===== src/rtl/bus_sel_pkg.sv =====
// Bus-source codes, source count and sequencer state encoding shared by the
// bus drive sequencer and its select decoder.
package bus_sel_pkg;

   localparam int NUM_SRC = 24;
   localparam int SEL_W   = 5;

   typedef enum logic [4:0] {
      SRC_R0  = 5'd0,  SRC_R1  = 5'd1,  SRC_R2  = 5'd2,  SRC_R3  = 5'd3,
      SRC_R4  = 5'd4,  SRC_R5  = 5'd5,  SRC_R6  = 5'd6,  SRC_R7  = 5'd7,
      SRC_R8  = 5'd8,  SRC_R9  = 5'd9,  SRC_R10 = 5'd10, SRC_R11 = 5'd11,
      SRC_R12 = 5'd12, SRC_R13 = 5'd13, SRC_R14 = 5'd14, SRC_R15 = 5'd15,
      SRC_HI  = 5'd16, SRC_LO  = 5'd17, SRC_ZHI = 5'd18, SRC_ZLO = 5'd19,
      SRC_PC  = 5'd20, SRC_MDR = 5'd21, SRC_INPORT = 5'd22, SRC_C = 5'd23,
      SRC_NONE = 5'd31
   } src_e;

   typedef enum logic [1:0] {
      IDLE  = 2'd0,
      DRIVE = 2'd1,
      TURN  = 2'd2
   } state_e;

endpackage


===== src/rtl/onehot_decode5_32.sv =====
// Combinational source code to one-hot enable decode; valid flags codes below N.
// Zero latency, no flow control.
module onehot_decode5_32
   import bus_sel_pkg::*;
#(
   parameter int N = NUM_SRC,
   parameter int W = SEL_W
) (
   input  logic [W-1:0] sel,
   output logic [N-1:0] onehot,
   output logic         valid
);

   always_comb begin
      onehot = '0;
      valid  = (int'(sel) < N);
      for (int i = 0; i < N; i++) begin
         if (int'(sel) == i) onehot[i] = 1'b1;
      end
   end

endmodule


===== src/rtl/bus_drive_sequencer.sv =====
// Registered one-hot bus-source enables with per-grant hold length and idle turnaround
// between sources; 1-cycle accept-to-drive, req_ready only in IDLE or last drive cycle.
// Define BUS_DRIVE_STATS_EN to build the saturating drive/turn cycle counters.
module bus_drive_sequencer #(
   parameter int NUM_SRC    = bus_sel_pkg::NUM_SRC,
   parameter int SEL_W      = bus_sel_pkg::SEL_W,
   parameter int LEN_W      = 3,
   parameter int TURNAROUND = 1
) (
   input  logic               clk,
   input  logic               clr,
   input  logic               req_valid,
   input  logic [SEL_W-1:0]   req_sel,
   input  logic [LEN_W-1:0]   req_len,
   output logic               req_ready,
   output logic [NUM_SRC-1:0] drive_en,
   output logic               bus_idle,
   output logic               err_bad_sel,
   output logic [15:0]        drive_cycles,
   output logic [15:0]        turn_cycles
);
   import bus_sel_pkg::*;

   localparam logic [7:0] TURN_LAST = (TURNAROUND > 0) ? 8'(TURNAROUND - 1) : 8'd0;

   state_e             state;
   logic [LEN_W-1:0]   cnt;
   logic [LEN_W-1:0]   len_m1;
   logic [LEN_W-1:0]   pend_len;
   logic [SEL_W-1:0]   cur_sel;
   logic [SEL_W-1:0]   pend_sel;
   logic [SEL_W-1:0]   dec_sel;
   logic               pend_vld;
   logic [7:0]         turn_cnt;
   logic [NUM_SRC-1:0] dec_onehot;
   logic               dec_valid;
   logic               accept;
   logic               acc_drive;
   logic               acc_bad;

   // While turning around nothing is accepted, so the decoder serves the pending code.
   assign dec_sel = (state == TURN) ? pend_sel : req_sel;

   onehot_decode5_32 #(
      .N (NUM_SRC),
      .W (SEL_W)
   ) u_decode (
      .sel    (dec_sel),
      .onehot (dec_onehot),
      .valid  (dec_valid)
   );

   assign req_ready = (state == IDLE) || ((state == DRIVE) && (cnt == '0));
   assign accept    = req_valid && req_ready;
   assign acc_drive = accept && dec_valid;
   assign acc_bad   = accept && !dec_valid && (req_sel != SEL_W'(SRC_NONE));
   assign len_m1    = (req_len == '0) ? '0 : req_len - 1'b1;
   assign bus_idle  = (drive_en == '0);

   always_ff @(posedge clk or posedge clr) begin
      if (clr) begin
         state       <= IDLE;
         drive_en    <= '0;
         err_bad_sel <= 1'b0;
         cnt         <= '0;
         cur_sel     <= '0;
         pend_vld    <= 1'b0;
         pend_sel    <= '0;
         pend_len    <= '0;
         turn_cnt    <= '0;
      end else begin
         err_bad_sel <= acc_bad;
         case (state)
            IDLE: begin
               if (acc_drive) begin
                  state    <= DRIVE;
                  drive_en <= dec_onehot;
                  cur_sel  <= req_sel;
                  cnt      <= len_m1;
               end
            end
            DRIVE: begin
               if (cnt != '0) begin
                  cnt <= cnt - 1'b1;
               end else if (acc_drive && (req_sel == cur_sel)) begin
                  cnt <= len_m1;
               end else if (acc_drive && (TURNAROUND == 0)) begin
                  drive_en <= dec_onehot;
                  cur_sel  <= req_sel;
                  cnt      <= len_m1;
               end else begin
                  drive_en <= '0;
                  if (TURNAROUND == 0) begin
                     state <= IDLE;
                  end else begin
                     state    <= TURN;
                     turn_cnt <= '0;
                     pend_vld <= acc_drive;
                     pend_sel <= req_sel;
                     pend_len <= len_m1;
                  end
               end
            end
            TURN: begin
               if (turn_cnt != TURN_LAST) begin
                  turn_cnt <= turn_cnt + 8'd1;
               end else if (pend_vld) begin
                  state    <= DRIVE;
                  drive_en <= dec_onehot;
                  cur_sel  <= pend_sel;
                  cnt      <= pend_len;
                  pend_vld <= 1'b0;
               end else begin
                  state <= IDLE;
               end
            end
            default: begin
               state    <= IDLE;
               drive_en <= '0;
            end
         endcase
      end
   end

`ifdef BUS_DRIVE_STATS_EN
   always_ff @(posedge clk or posedge clr) begin
      if (clr) begin
         drive_cycles <= '0;
         turn_cycles  <= '0;
      end else begin
         if (!bus_idle && (drive_cycles != 16'hFFFF)) drive_cycles <= drive_cycles + 16'd1;
         if ((state == TURN) && (turn_cycles != 16'hFFFF)) turn_cycles <= turn_cycles + 16'd1;
      end
   end
`else
   assign drive_cycles = '0;
   assign turn_cycles  = '0;
`endif

endmodule


===== config.mk =====
export PLATFORM = asap7
export DESIGN_NAME = bus_drive_sequencer
export DESIGN_NICKNAME = d
export VERILOG_FILES = /design/src/rtl/bus_sel_pkg.sv /design/src/rtl/onehot_decode5_32.sv /design/src/rtl/bus_drive_sequencer.sv
export SDC_FILE = /design/constraint.sdc
export NUM_CORES = 1
export LEC_CHECK = 0
export BUFFER_PORTS_ARGS = -buffer_cell BUFx3_ASAP7_75t_R
export CORE_ASPECT_RATIO = 1.5
export CORE_MARGIN = 1
export CORE_UTILIZATION = 51
export CORNER = BC
export DETAILED_ROUTE_END_ITERATION = 8
export PLACE_DENSITY_LB_ADDON = 0.3
export SLEW_MARGIN = 15
export SYNTH_ARGS = -nofsm -noshare
export SYNTH_HDL_FRONTEND = slang
export SYNTH_HIERARCHICAL = 1
export SYNTH_MINIMUM_KEEP_SIZE = 0
export SYNTH_SLANG_ARGS = --single-unit

===== constraint.sdc =====
# times in ps, capacitances in fF
create_clock -name clk -period 340 [get_ports clk]
set_input_delay 34 -clock clk [delete_from_list [all_inputs] [get_ports clk]]
set_output_delay 34 -clock clk [all_outputs]
set_load 0.5 [all_outputs]

# Yosys cells after proc, flatten, opt, wreduce, memory -nomap -nowiden
# Index checks and enable logic that the tools add are counted.
[word_totals]
register_bits = 52
[op_classes]
muxes = 56
n_lt_le_gt_ge = 1
add_sub_neg = 3
bitwise_logic = 2
n_eq_ne = 34
reduce_logical = 25
[ops]
columns = ["op", "count"]
rows = [
  ["$mux 24", 5],
  ["$eq 5x5->1 const B", 16],
  ["$pmux 24 s3", 1],
  ["$mux 1", 28],
  ["$logic_not 24->1", 1],
  ["$mux 8", 3],
  ["$eq 5x4->1 const B", 4],
  ["$mux 5", 4],
  ["$mux 3", 6],
  ["$pmux 8 s2", 1],
  ["$reduce_and 4->1", 4],
  ["$eq 5x3->1 const B", 2],
  ["$ne 2x2->1 const B", 5],
  ["$pmux 5 s2", 1],
  ["$reduce_and 5->1", 2],
  ["$pmux 3 s3", 1],
  ["$add 8x1->8 const B", 1],
  ["$mux 2", 4],
  ["$reduce_bool 8->1", 1],
  ["$logic_and 1x1->1", 6],
  ["$logic_not 3->1", 2],
  ["$pmux 2 s3", 1],
  ["$reduce_bool 3->1", 2],
  ["$sub 3x1->3 const B", 2],
  ["16 further kinds", 18],
]

# Depth between registers and ports, before layout
# Gate-level depths: netlist of run 1.
[depth]
depth_word = 9
mapped_depth = 14
mapped_depth_nobuf = 10

# Hierarchy
# The synthesis of run 1 kept the hierarchy.
[by_module_without_submodules]
columns = ["mod", "cells_each", "n_inst", "seq_area_each_um2", "area_each_um2"]
rows = [
  ["bus_drive_sequencer", 310, 1, 19.712, 42.880],
  ["onehot_decode5_32", 41, 1, 0.000, 4.345],
]

# Worst setup path after synthesis of run 1
# OpenSTA, ideal clock, no wires.
[synth_path]
path_kind = "reg-to-reg"
startpoint = "register state[1]"
endpoint = "register drive_en[15]"
t_arrival_ps = 314.9
setup_slack_ps = 10.5
setup_ps = 14.6
period_less_slack_ps = 329.5
required_ps = 325.4
path_stages_with_launch = 14
cell_sequence = "DFFASRHQNx1 > INVx1 > NAND2x1 > BUFx2 > NOR2x1 > AO21x1 > BUFx3 > NAND2x1 > NAND3x1 > OR3x1 > OR4x1 > NAND2x2 > BUFx6f > AO21x2"
[synth_via]
elab_cells_between_ends = 22
classes_between = "order compare (1); eq/ne (8); mux (6); reduce/logical (7)"
[synth_lines]
columns = ["element", "line_no", "text"]
rows = [
  ["start: declaration", "bus_drive_sequencer.sv:26", "state_e state;"],
  ["start signal: assignment", "bus_drive_sequencer.sv:62", "state <= IDLE;"],
  ["start signal: assignment", "bus_drive_sequencer.sv:76", "state <= DRIVE;"],
  ["start signal: assignment", "bus_drive_sequencer.sv:94", "state <= IDLE;"],
  ["$eq 2x2->1 *", "bus_drive_sequencer.sv:42", "assign dec_sel = (state == TURN) ? pend_sel : req_sel;"],
  ["$mux 5 *", "bus_drive_sequencer.sv:42", ""],
  ["net dec_sel[4]", "bus_drive_sequencer.sv:32", "logic [SEL_W-1:0] dec_sel;"],
  ["$lt 5x5->1 *", "onehot_decode5_32.sv:16", "valid = (int'(sel) < N);"],
  ["net dec_valid", "bus_drive_sequencer.sv:36", "logic dec_valid;"],
  ["$logic_and 1x1->1 *", "bus_drive_sequencer.sv:55", "assign acc_drive = accept && dec_valid;"],
  ["$logic_and 1x1->1", "bus_drive_sequencer.sv:85", "end else if (acc_drive && (req_sel == cur_sel)) begin"],
  ["$ne 2x2->1 (no source line)", "n/a", ""],
  ["$reduce_and 5->1 (no source line) *", "n/a", ""],
  ["end signal: assignment", "bus_drive_sequencer.sv:77", "drive_en <= dec_onehot;"],
  ["end signal: assignment", "bus_drive_sequencer.sv:88", "drive_en <= dec_onehot;"],
  ["end signal: assignment", "bus_drive_sequencer.sv:109", "drive_en <= dec_onehot;"],
  ["end: declaration", "bus_drive_sequencer.sv:16", "output logic [NUM_SRC-1:0] drive_en,"],
]
# Mark *: on every way through the listed nets, which the timed path passes. The rest lies on a longest branch. The select of a mux whose other input is x is not followed.
# A chain may end at the register's enable or synchronous reset.

# Worst setup path in the final report of run 1
[layout_path]
startpoint = "register state[1]"
endpoint = "register drive_en[7]"
# Same word-level chain as after synthesis.

==> reports/metrics.cfg, run 1 <==
[power]
power.leakage_nw = 26.7
clock_power_share = 0.125
power_per_cell_area_nw_per_um2 = 19400
combinational_share_of_power = 0.581
internal_cell_power_mw = 0.583
power.ir.vdd_worst_uv = 5680
netSwitchingPower_mw = 0.456
switching_share = 0.439
register_share_of_total_power = 0.294

[floorplan]
design.die.area_um2 = 136
fp-row-count = 43
top_level_ports = 70
start_util = 0.519
dieWidth_um = 9.86
coreArea_um2 = 90.9
dieHeight_um = 13.8

[final_layout]
antennaDiodeCount = 0
layout.area.seq_um2 = 19.7
utilization = 0.589
final_net_count = 445
nFillCells = 552
drive_gt1_frac = 0.286
area_growth_pct = 13.3
multi_input_area_um2 = 20.9

[clocking]
tritoncts_num_sinks = 52
cts.clk_slew.worst_paths_ps = 21
clock-root-buffer = BUFx4_ASAP7_75t_R
ctsHoldBuffers = 1
cts.repair_timing.setup_buffer_count = 0
cts_max_level = 2
cts_made_buffers = 5
clk_latency_ps = 44
tritoncts = done
cts.repair.resized = 0
ctsLongestPathBuffers = 2

[routing]
vias_per_cell = 6.13
antenna_left = 0
avg_wl_per_cell_um = 1.63
drt_pre_antenna_iters = 4
wl_um = 850
first_iter_violations = 104
drc_errors = 0
dr_total_vias = 3187

[critical_path]
crit_path_cell_trace = INVx1 > NAND2x1 > AO21x1 > NAND2x1 > NAND3x1 > NAND2x1 > OA222x2 > NAND2x2 > AO21x2
worstPathMaxFanout = 25
critPathArrivalTime_ps = 345
cp.required_ps = 371
timing.critical_path.slowest_cell_delay_ps = 48
critical-path-top-cell-by-count = NAND2x1_ASAP7_75t_R
startpoint = state[1]
setup.worst_path.end_class = register
criticalPathCategory = reg2reg
reg2reg_from = state[1]
setup.worst_path.start_class = register
crit_path_top_delay_cell = OA222x2_ASAP7_75t_R

[sta]
max_freq_mhz = 3180
finalCriticalPeriod_ps = 314
worst-slew-pin-transition_ps = 113
finalSetupViolations = 0
finalCritPeriodShare = 0.924
report.final.slew_viol_count = 0
timing.final.hold_violations = 0
timing.max_slew.rel_slack = 0.646
setup-tns-final_ps = 0
fin_skew_ps = 3.32
rsz0062_at_grt = false

[yosys]
post-synth-top-count-cell = DFFASRHQNx1_ASAP7_75t_R
syn-instance-count = 351
synth_seq_area_share = 0.417
mappedNetlistArea_um2 = 47.2
syn_area_per_cell_um2 = 0.135
yosys.area.top_type_share = 0.417
ys_async_sr_fraction = 1.00
yosys_most_used_dff = DFFASRHQNx1_ASAP7_75t_R
post-synth-top-area-cell = DFFASRHQNx1_ASAP7_75t_R
yosys-top-cells-area = DFFASRHQNx1_ASAP7_75t_R, AND3x1_ASAP7_75t_R, BUFx2_ASAP7_75t_R, AO21x2_ASAP7_75t_R, AND5x1_ASAP7_75t_R
synth_warnings = 33
synth-seq-cells = 52
ys_types = 38
synth_top_cells_by_count = DFFASRHQNx1_ASAP7_75t_R, INVx1_ASAP7_75t_R, AND3x1_ASAP7_75t_R, BUFx2_ASAP7_75t_R, AO21x2_ASAP7_75t_R

[global_route]
grt_first_pass_wirelength_um = 1370
first_global_vias = 3081
grt_use_total = 0.0770
maximum_number_of_pins_on_one_net_before_global_route_repair = 53
global_route_overflow = 0

[flow_run]
cap_viol_max_count = 0

[outcome]
run_status = finished, final reports clean

[placed_design]
place_congestion = 0.534
dpl.hpwl_um = 662
io_buffers = 37

[worst_hold_path]
worst_hold_path_type = in2async

-- logic make-up after synthesis --
family / share of synthesized area
simple gates: 0.254
buf+inv: 0.138
compound gates: 0.161
flops: 0.417
xor+xnor: 0.0272
other cells: 0.00185
-- power by group through the flow --
stage                     Sequential, mW  Combinational, mW  Clock, mW
after floorplan                    0.310              0.598          0
after global placement             0.311              0.596          0
after detailed placement           0.311              0.602          0
after CTS                          0.306              0.603      0.130
after global routing               0.310              0.631      0.136
final                              0.305              0.603      0.130
-- critical path, delay by kind of cell, from the launching register on --
kind            cells  cell delay (ps)
buf+inv             1               17
flops               1               45
compound gates      3               99
simple gates        5              130
-- per-stage QoR --
step	setup WS, ps	instances	hold slack (ps)	cell area (um^2)	total power, mW
after floorplan	10.5	433	33.5	50.8	0.908
after global placement	37.1	512	39.1	52.6	0.907
after detailed placement	32.9	512	39.0	52.6	0.913
after CTS	29.5	520	4.67	53.5	1.04
after global routing	14.7	520	3.84	53.5	1.08
final	25.8	520	1.93	53.5	1.04
-- cells in the final DEF (no fill, tap or decap), types with 5 or more instances in the layout --
cell type                synthesis  layout
BUFx3_ASAP7_75t_R                5      43
AND5x1_ASAP7_75t_R              16      16
OAI21x1_ASAP7_75t_R              7       7
AND4x1_ASAP7_75t_R              11      11
TIEHIx1_ASAP7_75t_R              1      52
INVx1_ASAP7_75t_R               39      39
AO21x1_ASAP7_75t_R              15      15
OR3x1_ASAP7_75t_R                7       7
AND3x1_ASAP7_75t_R              36      36
TIELOx1_ASAP7_75t_R              1      32
DFFASRHQNx1_ASAP7_75t_R         52      52
XNOR2x2_ASAP7_75t_R              5       5
OA21x2_ASAP7_75t_R              16      16
BUFx4_ASAP7_75t_R                1       5
AO21x2_ASAP7_75t_R              20      20
NAND2x1_ASAP7_75t_R             18      18
NOR2x1_ASAP7_75t_R               9       9
AND2x2_ASAP7_75t_R              10      10
-- worst paths after layout --
| check | to | slack [ps] | cells after the start |
|---|---|---|---|
| hold reg to reg | pend_len[1] | 39 | 1 |
| max in group asynchronous | drive_en[1] | 297 | 3 |
| min in group clk | pend_sel[1] | 5 | 2 |
| hold / removal | pend_len[2] | 2 | 3 |
| setup / recovery | drive_en[7] | 26 | 9 |
| setup reg to reg | drive_en[7] | 26 | 9 |
-- final cells by class --
class,count,area share
Multi-Input combinational cell,203,0.390
Sequential cell,52,0.368
Timing Repair Buffer,45,0.0744
Tie cell,84,0.0686
Tap cell,86,0.0469
Inverter,43,0.0362
Clock buffer,7,0.0153
-- registers in the layout (all words and copies together), names as in the netlist --
| name | cells |
|---|---|
| state | 2 |
| cur_sel | 5 |
| drive_en | 24 |
| pend_len | 3 |
| pend_vld | 1 |
| turn_cnt | 8 |
| err_bad_sel | 1 |
| cnt | 3 |
| pend_sel | 5 |
-- per-layer routing --
layer	part of all wire	vias up	GRT usage	wire [um]
M1	-	1262	-	-
M5	0.044	0	0.0299	37
M3	0.57	160	0.179	487
M6	0	0	0	0
M7	0	-	0	0
M2	0.31	1719	0.137	261
M4	0.075	46	0.0253	64
Power figures use the tool's default switching activity.
==> inputs of run 2 (changes only) <==
==> constraint.sdc (replaced) <==
# times in ps, capacitances in fF
create_clock -name clk -period 340 [get_ports clk]
set_input_delay 51 -clock clk [delete_from_list [all_inputs] [get_ports clk]]
set_output_delay 51 -clock clk [all_outputs]
set_load 0.5 [all_outputs]
==> run 2 against run 1 <==
  * Critical path depth stayed put
  * Via count up 0.94%
  * Power hardly changed
  * Die area unchanged
  * Sequential power about the same
  * Routed wire length is 1.3% lower
  * Combinational power barely moved
  * Hold slack improved by 15 ps
  * Register-to-register slack better by 5 ps
  * Flip-flop and latch count unchanged
  * First-iteration DRC count fell by 5.8%
  * Design area decreased by 0.16%
  * Highest routed layer unchanged
==> reports/metrics.cfg, run 2 (synthesis gave the netlist of run 1 again) <==
[final_layout]
antennaDiodeCount = 0
area_growth_pct = 13.2
layout.area.seq_um2 = 19.7
layout.cells.most_common_list = DFFASRHQNx1_ASAP7_75t_R, TIEHIx1_ASAP7_75t_R, BUFx3_ASAP7_75t_R
final_net_count = 444
utilization = 0.588
multi_input_area_um2 = 20.9
nFillCells = 531
drive_gt1_frac = 0.286
number_of_flip_flops_under_the_largest_register_name = 24
regMostFlops = drive_en
largest_registers = drive_en x24, turn_cnt x8

[global_route]
global_route_overflow = 0
first_global_vias = 3091
grt_first_pass_wirelength_um = 1390
grt_use_total = 0.0775
maximum_number_of_pins_on_one_net_before_global_route_repair = 31

[floorplan]
dieHeight_um = 13.8
dieWidth_um = 9.86
top_level_ports = 70
design.die.area_um2 = 136
start_util = 0.519
coreArea_um2 = 90.9
fp-row-count = 43

[placed_design]
place_congestion = 0.535
io_buffers = 37
dpl.hpwl_um = 666

[clocking]
tritoncts = done
cts_made_buffers = 5
ctsLongestPathBuffers = 2
tritoncts_num_sinks = 52
cts.repair.resized = 0
clock-root-buffer = BUFx4_ASAP7_75t_R
cts_max_level = 2
cts.clk_slew.worst_paths_ps = 22
clk_latency_ps = 44
cts.repair_timing.setup_buffer_count = 0
ctsHoldBuffers = 0

[power]
power_per_cell_area_nw_per_um2 = 19400
switching_share = 0.445
netSwitchingPower_mw = 0.462
power.ir.vdd_worst_uv = 5350
combinational_share_of_power = 0.581
internal_cell_power_mw = 0.576
power.leakage_nw = 26.6
clock_power_share = 0.125
register_share_of_total_power = 0.294

[worst_hold_path]
min_delay_path_depth = 2
worst_hold_path_type = in2reg
hold_start = req_valid

[routing]
dr_total_vias = 3217
drt_pre_antenna_iters = 3
wl_um = 839
vias_per_cell = 6.19
avg_wl_per_cell_um = 1.61
drc_errors = 0
first_iter_violations = 98
antenna_left = 0

[outcome]
run_status = finished, final reports clean

[sta]
finalSetupViolations = 0
timing.max_slew.rel_slack = 0.544
max_freq_mhz = 3230
worst-slew-pin-transition_ps = 146
setup-tns-final_ps = 0
fin_skew_ps = 3.25
finalCriticalPeriod_ps = 309
report.final.slew_viol_count = 0
timing.final.hold_violations = 0
rsz0062_at_grt = false
finalCritPeriodShare = 0.910

[critical_path]
critPathArrivalTime_ps = 341
criticalPathCategory = reg2reg
reg2reg_from = state[1]
cp.required_ps = 372
startpoint = state[1]
worstPathMaxFanout = 25
ff2ff_path_depth = 9
setup.worst_path.start_class = register
setup.worst_path.end_class = register

[flow_run]
cap_viol_max_count = 0

run 2: cell types whose count changed in the layout (fill, tap and decap cells not counted):
cell | before | now
BUFx2_ASAP7_75t_R | 2 | 0
BUFx12_ASAP7_75t_R | 1 | 0
BUFx3_ASAP7_75t_R | 43 | 44
BUFx6f_ASAP7_75t_R | 1 | 0
BUFx8_ASAP7_75t_R | 0 | 1
INVx3_ASAP7_75t_R | 0 | 1
INVx5_ASAP7_75t_R | 0 | 1
run 2: power by group through the flow:
stage / logic (mW) / registers, mW / clock network (mW)
2_1_floorplan: 0.598 / 0.310 / 0
3_3_place_gp: 0.596 / 0.311 / 0
3_5_place_dp: 0.601 / 0.312 / 0
4_1_cts: 0.603 / 0.306 / 0.131
5_1_grt: 0.632 / 0.309 / 0.137
6_report: 0.603 / 0.305 / 0.130
run 2: area by class of cell:
cell class,instances,share of cell area
multi-input cells,203,0.391
flip-flops and latches,52,0.369
repair buffers,44,0.0720
tie cells,84,0.0688
well taps,86,0.0469
inverters,43,0.0363
clock buffers,6,0.0128
clock inverters,2,0.00327
run 2: layer usage:
| layer | wire length [um] | global-route usage |
|---|---|---|
| M2 | 264 | 0.142 |
| M3 | 472 | 0.181 |
| M4 | 68 | 0.0241 |
| M5 | 34 | 0.0263 |
| M6 | 0 | 0 |
| M7 | 0 | 0 |
run 2: path summary, 6_finish.rpt:
check / slack (ps) / end
setup / recovery: 31 / drive_en[7]
hold / removal: 17 / err_bad_sel
setup reg to reg: 31 / drive_en[7]
hold reg to reg: 40 / pend_len[0]
max in group asynchronous: 225 / pend_sel[1]
min in group asynchronous: 37 / drive_en[3]
run 2: metrics by stage:
stage / instance area [um^2] / power (mW) / hold WS, ps / setup slack (ps) / std cells
floorplan: 50.8 / 0.908 / 37.6 / 10.5 / 433
global placement: 52.6 / 0.907 / 39.4 / 39.7 / 512
detailed placement: 52.6 / 0.913 / 40.2 / 34.9 / 512
CTS: 53.4 / 1.04 / 15.6 / 31.1 / 520
global route: 53.4 / 1.08 / 14.9 / 18.5 / 520
finish: 53.4 / 1.04 / 16.5 / 30.7 / 520
run 2: critical path: stages (launching register included):
cell	delay (ps)
DFFASRHQNx1_ASAP7_75t_R	45
INVx1_ASAP7_75t_R	17
NAND2x1_ASAP7_75t_R	39
AO21x1_ASAP7_75t_R	25
NAND2x1_ASAP7_75t_R	13
NAND3x1_ASAP7_75t_R	21
NAND2x1_ASAP7_75t_R	11
OA222x2_ASAP7_75t_R	46
NAND2x2_ASAP7_75t_R	48
AO21x2_ASAP7_75t_R	26
